==> src/rtl/alu_seq_pkg.sv <==
// alu_seq_pkg: shared states, ALU opcodes and mode constants for alu_op_sequencer
package alu_seq_pkg;
  typedef enum logic [1:0] {IDLE = 2'd0, GET_B = 2'd1, EXEC = 2'd2, OUT = 2'd3} state_t;
  localparam logic [3:0] OP_ADD     = 4'b1001;
  localparam logic [3:0] OP_SUB_BA  = 4'b0110;
  localparam logic [3:0] OP_AND     = 4'b1011;
  localparam logic [3:0] OP_NOT_B   = 4'b0101;
  localparam logic [3:0] OP_PASS_B0 = 4'b1010;
  localparam logic [3:0] OP_PASS_B1 = 4'b0100;
  localparam logic MODE_ARITH = 1'b1;
  localparam logic MODE_PASS  = 1'b0;
endpackage

==> src/rtl/alu_op_sequencer.sv <==
// alu_op_sequencer: collects A/B words, drives the external ALU, captures its result; ALU_SEQ_CHAIN_EN adds result chaining
module alu_op_sequencer
  import alu_seq_pkg::*;
#(
  parameter int DATA_W = 8
) (
  input  logic              clk,
  input  logic              rst_n,
  input  logic              in_valid,
  output logic              in_ready,
  input  logic [DATA_W-1:0] in_data,
  input  logic [3:0]        in_op,
  input  logic              in_m,
`ifdef ALU_SEQ_CHAIN_EN
  input  logic              in_chain,
`endif
  output logic [DATA_W-1:0] alu_a,
  output logic [DATA_W-1:0] alu_b,
  output logic [3:0]        alu_s,
  output logic              alu_m,
  input  logic [DATA_W-1:0] alu_t,
  input  logic              alu_cf,
  input  logic              alu_zf,
  output logic              out_valid,
  input  logic              out_ready,
  output logic [DATA_W-1:0] out_t,
  output logic              out_cf,
  output logic              out_zf,
  output logic              busy
);
  state_t state, state_nx;
  logic chain;
`ifdef ALU_SEQ_CHAIN_EN
  assign chain = in_chain;
`else
  assign chain = 1'b0;
`endif
  // next state and handshake outputs; a chained word skips straight to EXEC
  always_comb begin
    in_ready = (state == IDLE) || (state == GET_B);
    busy     = state != IDLE;
    state_nx = state == IDLE  ? (in_valid ? (chain ? EXEC : GET_B) : IDLE) :
               state == GET_B ? (in_valid ? EXEC : GET_B) :
               state == EXEC  ? OUT :
                                (out_ready ? IDLE : OUT);
  end
  // state register
  always_ff @(posedge clk or negedge rst_n)
    if (!rst_n) state <= IDLE;
    else        state <= state_nx;
  // operand registers toward the ALU and result capture from it
  always_ff @(posedge clk or negedge rst_n)
    if (!rst_n) begin
      alu_a     <= '0;
      alu_b     <= '0;
      alu_s     <= '0;
      alu_m     <= 1'b0;
      out_t     <= '0;
      out_cf    <= 1'b0;
      out_zf    <= 1'b0;
      out_valid <= 1'b0;
    end else begin
      if (state == IDLE && in_valid) begin
        alu_s <= in_op;
        alu_m <= in_m;
        alu_a <= chain ? out_t : in_data;
        if (chain) alu_b <= in_data;
      end
      if (state == GET_B && in_valid) alu_b <= in_data;
      if (state == EXEC) begin
        out_t     <= alu_t;
        out_cf    <= alu_cf;
        out_zf    <= alu_zf;
        out_valid <= 1'b1;
      end
      if (state == OUT && out_ready) out_valid <= 1'b0;
    end
endmodule

==> config.mk <==
export PLATFORM = ihp-sg13g2
export DESIGN_NAME = alu_op_sequencer
export DESIGN_NICKNAME = d
export VERILOG_FILES = /design/src/rtl/alu_seq_pkg.sv /design/src/rtl/alu_op_sequencer.sv
export SDC_FILE = /design/constraint.sdc
export NUM_CORES = 1
export LEC_CHECK = 0
export ABC_AREA = 1
export BUFFER_PORTS_ARGS = -buffer_cell sg13g2_buf_4
export CAP_MARGIN = 40
export CELL_PAD_IN_SITES_DETAIL_PLACEMENT = 0
export CELL_PAD_IN_SITES_GLOBAL_PLACEMENT = 2
export CORE_MARGIN = 20
export CORE_UTILIZATION = 30
export CTS_CLUSTER_DIAMETER = 60
export DETAILED_ROUTE_END_ITERATION = 8
export PLACE_DENSITY = 0.89
export REMOVE_ABC_BUFFERS = 1
export SETUP_SLACK_MARGIN = 0.4
export SLEW_MARGIN = 20
export SYNTH_ARGS = -nofsm -noshare
export SYNTH_HDL_FRONTEND = slang
export SYNTH_SLANG_ARGS = --single-unit
export TNS_END_PERCENT = 50
==> constraint.sdc <==
create_clock -name clk -period 1.19 [get_ports clk]
set_clock_uncertainty 0.15 [all_clocks]
set_input_delay 0.1785 -clock clk [delete_from_list [all_inputs] [get_ports clk]]
set_output_delay 0.1785 -clock clk [all_outputs]
set_load 0.01 [all_outputs]
After elaboration in Yosys (flattened, before gate mapping)
Cells that the tools add are included.

cells by class
  equal/unequal tests = 3
  muxes and demuxes = 9
  reductions and logical operators = 7

operator list
  kind                                                              number
  2-bit 2-to-1 mux                                                  5
  8-bit 2-to-1 mux                                                  1
  2-bit == test (second input constant)                             2
  2-bit nonzero test                                                2
  1-bit logical AND                                                 3
  1-bit 2-to-1 mux                                                  3
  2-bit by 1-bit == test with 1-bit output (second input constant)  1
  2-bit logical NOT                                                 1
  1-bit logical OR                                                  1

storage, ports and cells
  register bits = 34
  input port bits = 27
  output and inout bits = 34
  logic and storage cells = 28

Depth between registers and ports, before layout
Gate-level depths: netlist (run 1).

  depth after elaboration = 4
  gate-level depth with buffers = 5
  gate-level depth less buffers = 4

Worst setup path before layout (run 1)
OpenSTA, ideal clock, no wires.

  path kind = register -> register
  start = register state[0]
  end = register out_cf
  setup time = 0.130 ns
  arrival time = 0.562 ns
  setup slack = 0.348 ns
  stages on the path, launching flop included = 5
  buffers on the path = 1
  cells stage by stage = dfrbpq_1 > nand2b_1 > buf_1 > nand2_1 > o21ai_1

between the ends
  cells in the longest elaborated chain, start to end = 1

RTL lines
  what                      RTL line                RTL
  start: declaration        alu_op_sequencer.sv:31  state_t state, state_nx;
  start signal: assignment  alu_op_sequencer.sv:50  else state <= state_nx;
  2-bit == test             alu_op_sequencer.sv:70  if (state == EXEC) begin
  end signal: assignment    alu_op_sequencer.sv:72  out_cf <= alu_cf;
  end: declaration          alu_op_sequencer.sv:27  output logic out_cf,

No other way between the ends.
A chain may end at the register's enable or synchronous reset.

Final worst setup path (run 1)
  start = register state[1]
  end = output busy

between the ends
  cells in the longest elaborated chain, start to end = 1

RTL lines
  what                RTL line                RTL
  2-bit nonzero test  alu_op_sequencer.sv:41  busy = state != IDLE;
  end: declaration    alu_op_sequencer.sv:29  output logic busy

No other way between the ends.

==> run summary, run 1 <==
The detailed router placed 1,319 vias in this run. Setup violations remaining at the end of the flow were counted as 0. The most numerous cell type found on the critical path is sg13g2_buf_8. The number of clock buffers added by TritonCTS is 9. The setup path with the least slack is of type flop to output port. The final critical-path required period works out to 998.5 ps. The netlist uses 15 different library cells.

For this block, the routed nets add up to 6.256 mm of wire. The post-synthesis instance total was 152. The initial antenna violation count was 0. The power after layout was 4.897 mW; the number of sinks driven by the clock tree was 34.

Dividing the detail-routed via count by the number of cells gives 4.814. For the worst-case hold slack, the log shows 3.793 ps. For the design area, the log shows 4456 µm².

The repair_antennas step left the layout with diodes totalling 0. The max-fanout violation count came out at 0. By area the synthesized netlist is led by sg13g2_dfrbpq_1 (64%), sg13g2_nand2_1 (18%), sg13g2_nand3_1 (5.3%), sg13g2_o21ai_1 (3.9%), sg13g2_inv_1 (3.2%). The overall die area was 17,650 µm²; the fraction of layout cells with a size suffix above 1 was 43.43%. In this run the worst path has a maximum fanout of 3.

Routability-driven placement finished with a final weighted congestion of 0.4916. The count of buffers added on input and output ports is 60. The worst setup path is captured at an output port. For the final number of max-transition violations, the log shows 0. The post-route fraction of the period consumed by the critical path was 83.91%; the share of the synthesized netlist area taken by xor and xnor gates was 0%.

VDD sags by at most 7.380 mV. The share of synthesized area in the top cell type comes to 64.38%. The tool flagged a number of max-cap violations equal to 0.

Counting cells, the worst reg-to-reg path comes to 7. Measured along the x axis, the die boundary spans 132.9 µm. The first-pass GRT wire length was 9.547 mm. The run finished with clean final reports.

The starting density of the core was 32.12%. The initial detailed-routing violation count is 76. In the layout the commonest cells are sg13g2_buf_4 (69), sg13g2_nand2_1 (40), sg13g2_dfrbpq_1 (32).

From synthesis to final layout, the design area changed by 72.23%. In the post-route analysis, the smallest setup slack over all paths is 191.5 ps. The dominant combinational cell family by area after synthesis was simple AND/OR/NAND/NOR gates. The run gives 0 ps as the sum of negative setup slack. The category of the worst setup path launch point is a flop. Data arrives at the worst endpoint at 670 ps.

Number of stages on the worst hold path: 3. The well-tap cell count was 0; the mux share of post-synthesis cell area was 0%. The initialized floorplan defines 23 standard-cell rows. The via count of the first global-routing pass is 1,431, and the share of synthesized area occupied by flip-flops and latches is 64.38%. The run gives 260.6 nW as the leakage power. TritonCTS built the clock tree.

Average wire per cell in the routed design: 22.83 µm. The dominant cell type by area after synthesis is sg13g2_dfrbpq_1. The area fraction in compound gates after synthesis is 4.276%, and the later-pin clock latency in the skew report is 220 ps. The final global-route overflow total is 0. The clock transition at the registers of the reported paths was 40 ps. Before CTS, the worst setup slack after placement is 164.4 ps. For the post-detailed-route count of antenna-violating nets, the log shows 0. The library cell contributing the largest single delay on the critical path was sg13g2_dfrbpq_2. The average instance in the mapped netlist occupies 17.02 µm². The die is 132.9 µm tall. Setup repair after global routing could not meet its margin everywhere. The area inside the core boundary is 8054 µm², and the number of remaining DRC errors is 0. Data on the critical path is required at its endpoint by 860 ps.

On the worst path, the slowest cell contributes a delay of 200 ps. In this run, post-CTS hold repair placed 23 buffers. The count of synthesis-stage warnings from yosys was 1; the number of optimization iterations in the first detailed-route pass was 4. At the pin with the least slew margin, the transition time is 226.7 ps. In the final design database the tool counted 297 nets. Leaving out fill and tap cells, the most frequent cell in the layout is sg13g2_buf_4. The kind of path behind the tightest hold check is primary input to flop.

The total track usage is 4.969%, and the highest clock rate is 1001 MHz. During I/O placement, the number of pins put on the boundary was 61. Detailed placement finished with a half-perimeter wire length of 4.683 mm. The area of the mapped netlist was 2587 µm². Walking the worst path, the cells encountered are nor2_2, buf_8, inv_4, buf_8. The run gives 3 as the number of H-tree branching levels. The clock tree root buffer cell was sg13g2_buf_4. Entering global routing, the biggest net connects 9 pins.

In this run the power density over the cells is 1099 nW/µm². Measured against its own limit, the worst slew margin works out to 90.96%. The area fraction in and, or, nand and nor cells after synthesis came out at 25.18%. Counting along the longest clock path gives a buffer depth of 2. The number of failing hold endpoints at the final stage was 0; the standard cell area after detailed placement was 3491 µm². In this run, synthesis produced a sequential element count of 34.
-- power by group --
| group | internal [mW] | switching [mW] |
|---|---|---|
| sequential | 2.28 | 0.209 |
| combinational | 1.11 | 0.729 |
| clock | 0.292 | 0.278 |
| total | 3.68 | 1.22 |
-- critical path, delay by kind of cell (launching register included) --
family	cells	cell delay, ps
buffers and inverters	3	180
DFF	1	200
and+or+nand+nor	1	70
-- cell type report --
class / count / area [µm²]
clock buffer: 9 / 130.6
clock inverter: 6 / 32.66
fill: 476 / 3598
inverter: 15 / 92.53
multi-input combinational: 96 / 852.8
sequential: 34 / 1669
timing repair buffer: 114 / 1678
-- cell usage after synthesis --
master            n
sg13g2_a22oi_1    1
sg13g2_dfrbpq_1  34
sg13g2_o21ai_1   11
sg13g2_inv_1     15
sg13g2_buf_4      1
sg13g2_nand2_2    1
sg13g2_buf_2      2
sg13g2_nand2b_1   1
sg13g2_buf_1      3
sg13g2_nand2_1   64
sg13g2_nor2_2     1
sg13g2_nor2b_2    1
sg13g2_buf_8      1
sg13g2_nor2_1     1
sg13g2_nand3_1   15
-- flip-flops by register name, summed over array words and instances (netlist names) --
name	flops
alu_b	8
out_zf	1
alu_a	8
out_valid	1
out_t	8
out_cf	1
state	2
alu_s	4
alu_m	1
-- per-stage QoR --
stage                     instances  util [%]
after floorplan                 145         -
after global placement          220     43.34
after detailed placement        220     43.34
after CTS                       273     53.50
after global routing            274     55.33
final                           274     55.33
-- metal layers --
layer,global-route usage [%],vias to the layer above,wire length [µm]
Metal5,0,-,0
Metal3,7.012,13,2426
Metal2,13.74,563,3780
Metal1,-,743,-
Metal4,0,0,48
-- repair_timing --
item	in CTS	in global routing
gates resized for setup	31	33
hold endpoints to repair	31	1
endpoints found under the setup margin	67	68
pin swaps	4	3
setup buffers	15	1
-- worst paths after layout --
| kind | slack, ps | end | start |
|---|---|---|---|
| setup / recovery | 190 | busy | state[1] |
| setup reg to reg | 230 | alu_a[2] | state[1] |
| max in group asynchronous | 580 | alu_s[3] | rst_n |
| hold / removal | 4 | alu_a[0] | in_valid |
| hold reg to reg | 140 | alu_a[5] | alu_a[5] |
| min in group asynchronous | 20 | out_t[7] | rst_n |
-- logic make-up (layout without fill, tap and decap cells) --
group	Yosys count	count (layout)
simple gates	84	84
compound gates	12	12
flops	34	34
buf+inv	22	144
Power figures use the tool's default switching activity.
==> inputs of run 2 (changes only) <==
ABC_AREA = 0   (was 1)
CORE_UTILIZATION = 33   (was 30)
clock period = 1 ns   (was 1.19 ns; I/O delays follow)
==> run 2 against run 1 <==
The run now ends with hold timing unresolved; first-iteration DRC count decreased by 66%; critical path type is now flop to flop; register-to-register slack lost 180 ps; critical endpoint is now alu_s[0]; largest cell class is now flip-flops and latches; global-route usage shrank 0.41 points; die area down 10%; worst hold slack worse by 31 ps.
==> run summary, run 2 <==
The run finished, with violations left. The checks that failed: hold timing. The area overhead of the layout relative to synthesis was 47.24%; the area inside the core boundary was 6782 µm² (-16%). The tools report the required time at the endpoint of the critical path as 950 ps (+90 ps). Count of input and output buffers: 60 (unchanged).

The average vias per placed instance came out at 5.136 (+6.7%). Static timing analysis puts the maximum clock frequency at 1054 MHz. The critical path class was flop to flop.

The count of unique library cells instantiated by Yosys came out at 15 (unchanged). Number of optimization iterations in the first detailed-route pass: 3 (-1). The run gives 220 ps (about the same) as the later-pin clock latency in the skew report. The terminating pin of the worst hold path was out_t[3].

The overall die area came out at 15,830 µm² (-10%). The worst-case hold slack was -27.64 ps (-31.43 ps). The power density relative to cell area is 1568 nW/µm² (+43%). Counting instances in the post-synthesis netlist gives the leading cell types as sg13g2_dfrbpq_1 (34), sg13g2_mux2_1 (31), sg13g2_inv_1 (3), sg13g2_or2_1 (3), sg13g2_buf_2 (2).

Clock share of power: 11.7% (about the same). The number of H-tree branching levels was 3 (unchanged); the number of buffers created by CTS was 9 (unchanged). By instance count, the leading cell after synthesis is sg13g2_dfrbpq_1.

The starting density of the core was 35.85% (+3.7 points). The total track usage is 4.561% (-0.41 points), and the total wire length is 5.069 mm (-19%). The number of cells on the worst reg-to-reg path is 4 (-3), and the number of remaining DRC errors is 0 (unchanged). Setup repair after global routing could not meet its margin everywhere.

The number of synthesized register bits is 34 (unchanged). The startpoint identified for the worst register-to-register timing path is state[1]. The number of vias after detailed routing is 868 (-34%), and the critical-path maximum fanout is 8 (+5). The largest net degree at the start of global routing was 9 (unchanged); the number of sinks driven by the clock tree was 34 (unchanged).

The share of synthesized area occupied by flip-flops and latches is 68.51% (+4.1 points), and the actual transition at the worst max-transition pin is 237.5 ps (+10.76 ps). The switching share of power was 21.24% (-3.6 points); the number of stages on the worst hold path was 2 (-1). For the buffer depth of the longest clock path, the log shows 2 (unchanged). The amount of wire on Metal4 after detailed routing was 7 µm (-85%). The worst setup path is captured at a flop. The number of failing hold endpoints at the final stage was 33 (+33).

Of all cell types, the one taking the most synthesized area is sg13g2_dfrbpq_1. In the layout the commonest cells are sg13g2_buf_4 (70), sg13g2_dfrbpq_1 (32), sg13g2_mux2_1 (31). The average wire per cell in the routed design is 29.99 µm (+31%), and the overall die height is 125.8 µm (-5.3%).

The fraction of post-synthesis cell area in the top cell type by area is 68.51% (+4.1 points). The final setup violation count is 0 (unchanged). Sum of negative setup slack: 0 ps (unchanged). The clock transition at the registers of the reported paths came out at 40 ps (about the same). The mean instance size in the synthesized netlist was 29.29 µm² (+72%); the final number of max-transition violations was 0 (unchanged). The die extent in x came out at 125.8 µm (-5.3%). The Metal2 wire length came out at 3.015 mm (-20%).

TritonCTS built the clock tree. The count of boundary I/O pins came out at 61 (unchanged). In the final layout, the registers with the most flip-flops are alu_a: 8 flops, alu_b: 8 flops, out_t: 8 flops. The headroom to the max-slew limit is 90.53% (-0.43 points). The most used flip-flop cell after synthesis is sg13g2_dfrbpq_1.

Power dissipated by switching net loads: 1.193 mW (-2.0%). The fraction of layout cells with a size suffix above 1 is 47.93% (+4.5 points), and the final non-filler cell total is 169 (-38%). The final-stage net count was 192 (-35%); the post-route fraction of the period consumed by the critical path was 94.88%. The smallest clock period supported by the final layout is computed as 948.8 ps.

The logs give 54.2% (+3.3 points) for the sequential cell fraction of total power and 3580 µm² (-20%) for the design area. In this run the critical register-to-register path is captured at alu_s[0]. The tools report the area of the mapped netlist as 2431 µm² (-6.0%).

In this run the worst hold path is classified as primary input to flop. In this run the clock root is driven by a sg13g2_buf_4. The logs give 0 (unchanged) for the max-fanout violation count and 7.516 mm (-21%) for the first-pass GRT wire length.

The tools report the initial antenna violation count as 0 (unchanged). STA classifies the critical path startpoint as a flop. The via count of the first global-routing pass was 1,021 (-29%); the number of diodes added for antenna fixing was 0 (unchanged).

The standard cell area after detailed placement came out at 3342 µm² (-4.3%). Leaving out fill and tap cells, the most frequent cell in the layout is sg13g2_buf_4. The arrival time at the worst endpoint is 900 ps (+230 ps), and the combinational power share is 34.1% (-3.4 points).

The logs give 26 (-66%) for the initial detailed-routing violation count and 83 (-45%) for the post-synthesis instance total. The post-detailed-route count of antenna-violating nets was 0 (unchanged); the routed wire length on Metal3 was 2.046 mm (-16%). The worst hold path begins at alu_t[3]. The leakage power came out at 231.4 nW (-11%). The worst vdd rail ir drop is 12.70 mV (+72%). Worst setup slack for register-to-register paths: 50 ps (-180 ps). Well-tap cell count: 0 (unchanged). The run gives 0 (unchanged) as the count of maximum capacitance violations. Final estimated routing congestion in global placement: 0.5298 (+7.8%). The count of synthesis-stage warnings from yosys came out at 1 (unchanged).

Yosys attributes the largest share of cell area to sg13g2_dfrbpq_1 (69%), sg13g2_mux2_1 (23%), sg13g2_buf_16 (1.9%), sg13g2_or2_1 (1.1%), sg13g2_buf_2 (0.75%). The final global-route overflow total was 0 (unchanged); the cell total after placement was 153 (-30%). The sum of net half-perimeters after detailed placement was 4.264 mm (-8.9%). The logs give 4.422 mW (+20%) for the cell internal power dissipation and 21 (-8.7%) for the number of placement rows.

The final core utilization came out at 52.78% (-2.5 points).
-- run 2: cell count changes after synthesis, moves of 3 or more --
cell / before / now
sg13g2_buf_1: 3 / 0
sg13g2_inv_1: 15 / 3
sg13g2_mux2_1: 0 / 31
sg13g2_nand2_1: 64 / 1
sg13g2_nand3_1: 15 / 1
sg13g2_o21ai_1: 11 / 1
sg13g2_or2_1: 0 / 3
-- run 2: final cells by class --
| class | count | area [µm²] |
|---|---|---|
| Clock buffer | 9 | 130.6 |
| Fill cell | 367 | 3202 |
| Sequential cell | 34 | 1669 |
| Timing Repair Buffer | 75 | 1060 |
| Inverter | 3 | 16.33 |
| Multi-Input combinational cell | 42 | 671.3 |
| Clock inverter | 6 | 32.66 |
-- run 2: cells by family after synthesis --
family                 share of synthesized area (%)
flip-flops                                     68.51
AO/OA/AOI/OAI                                  1.269
AND/OR/NAND/NOR                                2.612
buffers and inverters                          3.881
XOR/XNOR                                      0.5970
multiplexers                                   23.13
-- run 2: worst max path at each step --
stage | start | endpoint | slack (ps) | cells past startpoint
6_report | state[1] | alu_s[0] | 50 | 4
5_1_grt | state[1] | alu_s[0] | 5 | 4
4_1_cts | state[1] | alu_s[0] | 40 | 4
3_5_place_dp | state[1] | out_cf | 40 | 4
3_3_place_gp | in_valid | alu_b[6] | 70 | 4
2_1_floorplan | state[1] | out_cf | -160 | 3
-- run 2: stage by stage --
stage          hold WS [ps]  total power [mW]  setup slack [ps]
2_1_floorplan         97.01             3.754            -156.6
3_3_place_gp          154.6             4.869             71.57
3_5_place_dp          162.8             4.913             44.25
4_1_cts              -34.85             5.652             43.15
5_1_grt              -50.58             5.876             5.204
6_report             -27.64             5.615             51.18
-- run 2: repair_timing --
action                                  in CTS  in global routing
hold endpoints to repair                    33                 33
pin swaps                                    0                  1
gates cloned                                 0                  0
endpoints found under the setup margin      68                 68
setup buffers                                1                  0
gates resized for setup                      7                  6
-- run 2: critical path: stages (launching register included) --
cell and delay, ps:
sg13g2_dfrbpq_2 190, sg13g2_or2_1 120, sg13g2_or2_1 140, sg13g2_buf_8 100, sg13g2_mux2_1 130
-- run 2: power groups by stage --
stage                     clock [mW]  sequential [mW]  combinational (mW)
after floorplan                    0             3.13               0.628
after global placement             0             3.04                1.83
after detailed placement           0             3.06                1.85
after CTS                      0.681             3.06                1.91
after global routing           0.736             3.10                2.04
final                          0.659             3.04                1.91
-- run 2: per-layer routing --
metal / GRT usage, % / vias up / share of wire, %
Metal5: 0 / - / 0
Metal4: 0 / 0 / 0.14
Metal3: 6.733 / 4 / 40
Metal2: 12.21 / 381 / 59
Metal1: - / 483 / -
==> inputs of run 3 (changes only) <==
PLACE_DENSITY = 0.86   (was 0.89)
SETUP_SLACK_MARGIN = not set   (was 0.4)
clock period = 0.96 ns   (was 1 ns; I/O delays follow)
==> run 3 against run 2 <==
The run ends with setup timing unresolved; global-route usage up 0.24 points; non-clock buffer count increased by 26; first-iteration DRC count up 35%; critical path depth fell by 1; via count grew 14%; total power grew 5.0%; clock power increased by 4.6%; largest power group unchanged; flip-flop and latch count stayed put; critical path type is now flop to output port.
==> run summary, run 3 (synthesized netlist as in run 2, its figures left out) <==
Setup repair after global routing could not meet its margin everywhere. The capturing instance or port of the critical path was busy. The actual transition at the worst max-transition pin works out to 168.2 ps (-69.29 ps). The area growth from synthesis to layout is 64.70%. For the number of H-tree branching levels, the log shows 3 (unchanged). The tools report the final-stage net count as 218 (+14%). The signal on the critical path passes through or2_1, buf_1, buf_4. The final setup slack of the worst path was -1.687 ps (-52.87 ps). The number of cells on the worst reg-to-reg path was 4 (unchanged).

The number of sinks driven by the clock tree came out at 34 (unchanged). The worst reg2reg path endpoint was alu_b[0]. The worst vdd rail ir drop was 16.24 mV (+28%); the first-pass GRT wire length was 8.020 mm (+6.7%).

The run gives 0 (unchanged) as the well-tap cell count. Leaving out fill and tap cells, the most frequent cell in the layout is sg13g2_buf_4. For this run, the top clock speed supported by timing is 1040 MHz.

Overall die height: 125.8 µm (unchanged). The initial antenna violation count is 0 (unchanged), and the arrival time at the worst endpoint is 670 ps (-230 ps). The critical-path maximum fanout works out to 3 (-5). Total track usage: 4.806% (+0.24 points). In this run the most used layer during global routing was Metal2.

Total wire length: 5.185 mm (+2.3%). For the final number of max-transition violations, the log shows 0 (unchanged). Fraction of layout cells with a size suffix above 1: 41.54% (-6.4 points). The flow ran to the end, but the final reports show violations.

The logs give 991 (+14%) for the number of vias after detailed routing and 0 (unchanged) for the count of maximum capacitance violations. The average vias per placed instance was 5.082 (-1.1%); the leakage power was 214.4 nW (-7.3%). The delay contributed by the slowest stage of the critical path is 190 ps (about the same), and the sum of net half-perimeters after detailed placement is 4.106 mm (-3.7%). The largest registers in the layout are alu_a: 8 flops, alu_b: 8 flops, out_t: 8 flops. The tools report the sum of negative setup slack as -1.687 ps (-1.687 ps). On the critical path, the stage with the largest delay is an instance of sg13g2_dfrbpq_2. The logs give 0 (unchanged) for the number of diodes added for antenna fixing and 7.363% (+0.63 points) for the Metal3 track demand over resource in global routing.

The logs give 0 (unchanged) for the final global-route overflow total and 21 (unchanged) for the number of placement rows. For the max-fanout violation count, the log shows 0 (unchanged). The clock transition at the registers of the reported paths came out at 40 ps (about the same). The power density relative to cell area was 1472 nW/µm² (-6.1%).

The final reports fail on setup timing. For the global routing usage on Metal2, the log shows 12.51% (+0.30 points). The start point of the critical path was state[1]. The count of boundary I/O pins is 61 (unchanged). The count of input and output buffers came out at 60 (unchanged).

The worst setup path is launched from a flop. The logs give 11.04 ps (-33.21 ps) for the placement-stage worst setup slack and 6782 µm² (unchanged) for the area inside the core boundary. Grouping stages by cell kind, the critical path spends the most delay in flip-flops. The logs give 670 ps (-280 ps) for the required time at the endpoint of the critical path and 35.85% (unchanged) for the starting density of the core.

The critical path is of the flop to output port type. The worst register-to-register path begins at state[1]. TritonCTS built the clock tree. The headroom to the max-slew limit is 93.29% (+2.8 points).

The overall die area was 15,830 µm² (unchanged). The worst setup path is captured at an output port. The buffers plus inverters on the worst setup path is 2 (+1), and the initial detailed-routing violation count is 35 (+35%). The clock tree root buffer cell is sg13g2_buf_4.

The worst path needs 961.7 ps of the cycle, external delays included. Leaving out fill and tap cells, the most frequent cells in the layout are sg13g2_buf_4 (71), sg13g2_dfrbpq_1 (32), sg13g2_mux2_1 (31). The die extent in x is 125.8 µm (unchanged). The logs give 0 (unchanged) for the number of remaining DRC errors and 0 (-100%) for the number of failing hold endpoints at the final stage. The Metal4 track demand over resource was 0% (unchanged). The final estimated routing congestion in global placement came out at 0.5376 (+1.5%). The number of buffers created by CTS was 9 (unchanged); the post-route fraction of the period consumed by the critical path was 100.2%.

The run gives 10 ps (-40 ps) as the worst setup slack for register-to-register paths. The largest net degree at the start of global routing came out at 9 (unchanged). The later-pin clock latency in the skew report came out at 220 ps (about the same). Final setup violation count: 1 (+1). The via count of the first global-routing pass is 1,161 (+14%), and the instance count on the critical path is 3 (-1).

Average wire per cell in the routed design: 26.59 µm (-11%). The post-detailed-route count of antenna-violating nets is 0 (unchanged). For the number of optimization iterations in the first detailed-route pass, the log shows 4 (+1). The buffer depth of the longest clock path is 2 (unchanged). In this run the worst hold path is classified as primary input to flop.
==> run 3: cell count changes in the layout (fill, tap and decap cells not counted) <==
cell / change
sg13g2_dlygate4sd3_1: +25
sg13g2_and3_1: +1
sg13g2_and3_2: -1
sg13g2_buf_1: +1
sg13g2_buf_2: -1
sg13g2_buf_4: +1
sg13g2_nor2_1: -1
sg13g2_nor2_2: +1
==> run 3: how the worst min path moves through the flow <==
stage | startpoint | to | slack, ps | depth (start not counted)
after detailed placement | out_valid | out_valid | 160 | 1
after global routing | in_valid | state[0] | 30 | 4
after CTS | out_ready | state[0] | 0.8 | 4
after floorplan | rst_n | alu_a[0] | 90 | 0
after global placement | out_valid | out_valid | 160 | 1
final | in_valid | state[0] | 40 | 4
==> run 3: metrics by stage <==
step           hold slack (ps)  area, µm²  total power [mW]  instances  utilization [%]
4_1_cts                 0.8457       3954             5.933        194            58.29
3_3_place_gp             159.4       3380             5.121        154            49.84
3_5_place_dp             157.0       3380             5.143        154            49.84
2_1_floorplan            91.01       2353             3.910         79                -
6_report                 35.99       4004             5.895        195            59.04
5_1_grt                  27.15       4004             6.192        195            59.04
==> run 3: area by class of cell <==
cell class / instances / area [µm²]
Fill cell: 341 / 2778
Inverter: 3 / 16.33
Clock inverter: 6 / 32.66
Sequential cell: 34 / 1669
Multi-Input combinational cell: 42 / 675.0
Timing Repair Buffer: 101 / 1481
Clock buffer: 9 / 130.6
==> run 3: power by group <==
part / switching (mW) / total, mW / internal, mW
registers: 0.257 / 3.16 / 2.91
logic: 0.656 / 2.04 / 1.39
clock network: 0.327 / 0.689 / 0.361
==> run 3: repair_timing <==
action,in CTS,in global routing
endpoints found under the setup margin,4,18
hold endpoints to repair,34,1
pin swaps,1,1
gates resized for setup,3,6
hold buffers,24,1
cloned,0,0
setup buffers,1,0
==> run 3: tightest hold or removal path, delay by kind of cell <==
family                 cells  cell delay, ps
XOR/XNOR                   1              60
buffers and inverters      2              90
AO/OA/AOI/OAI              1              80
==> run 3: per-layer routing <==
layer	wire (µm)	share of wire, %	vias up
Metal3	2239	43	8
Metal5	0	0	-
Metal2	2890	56	448
Metal1	-	-	535
Metal4	55	1.1	0
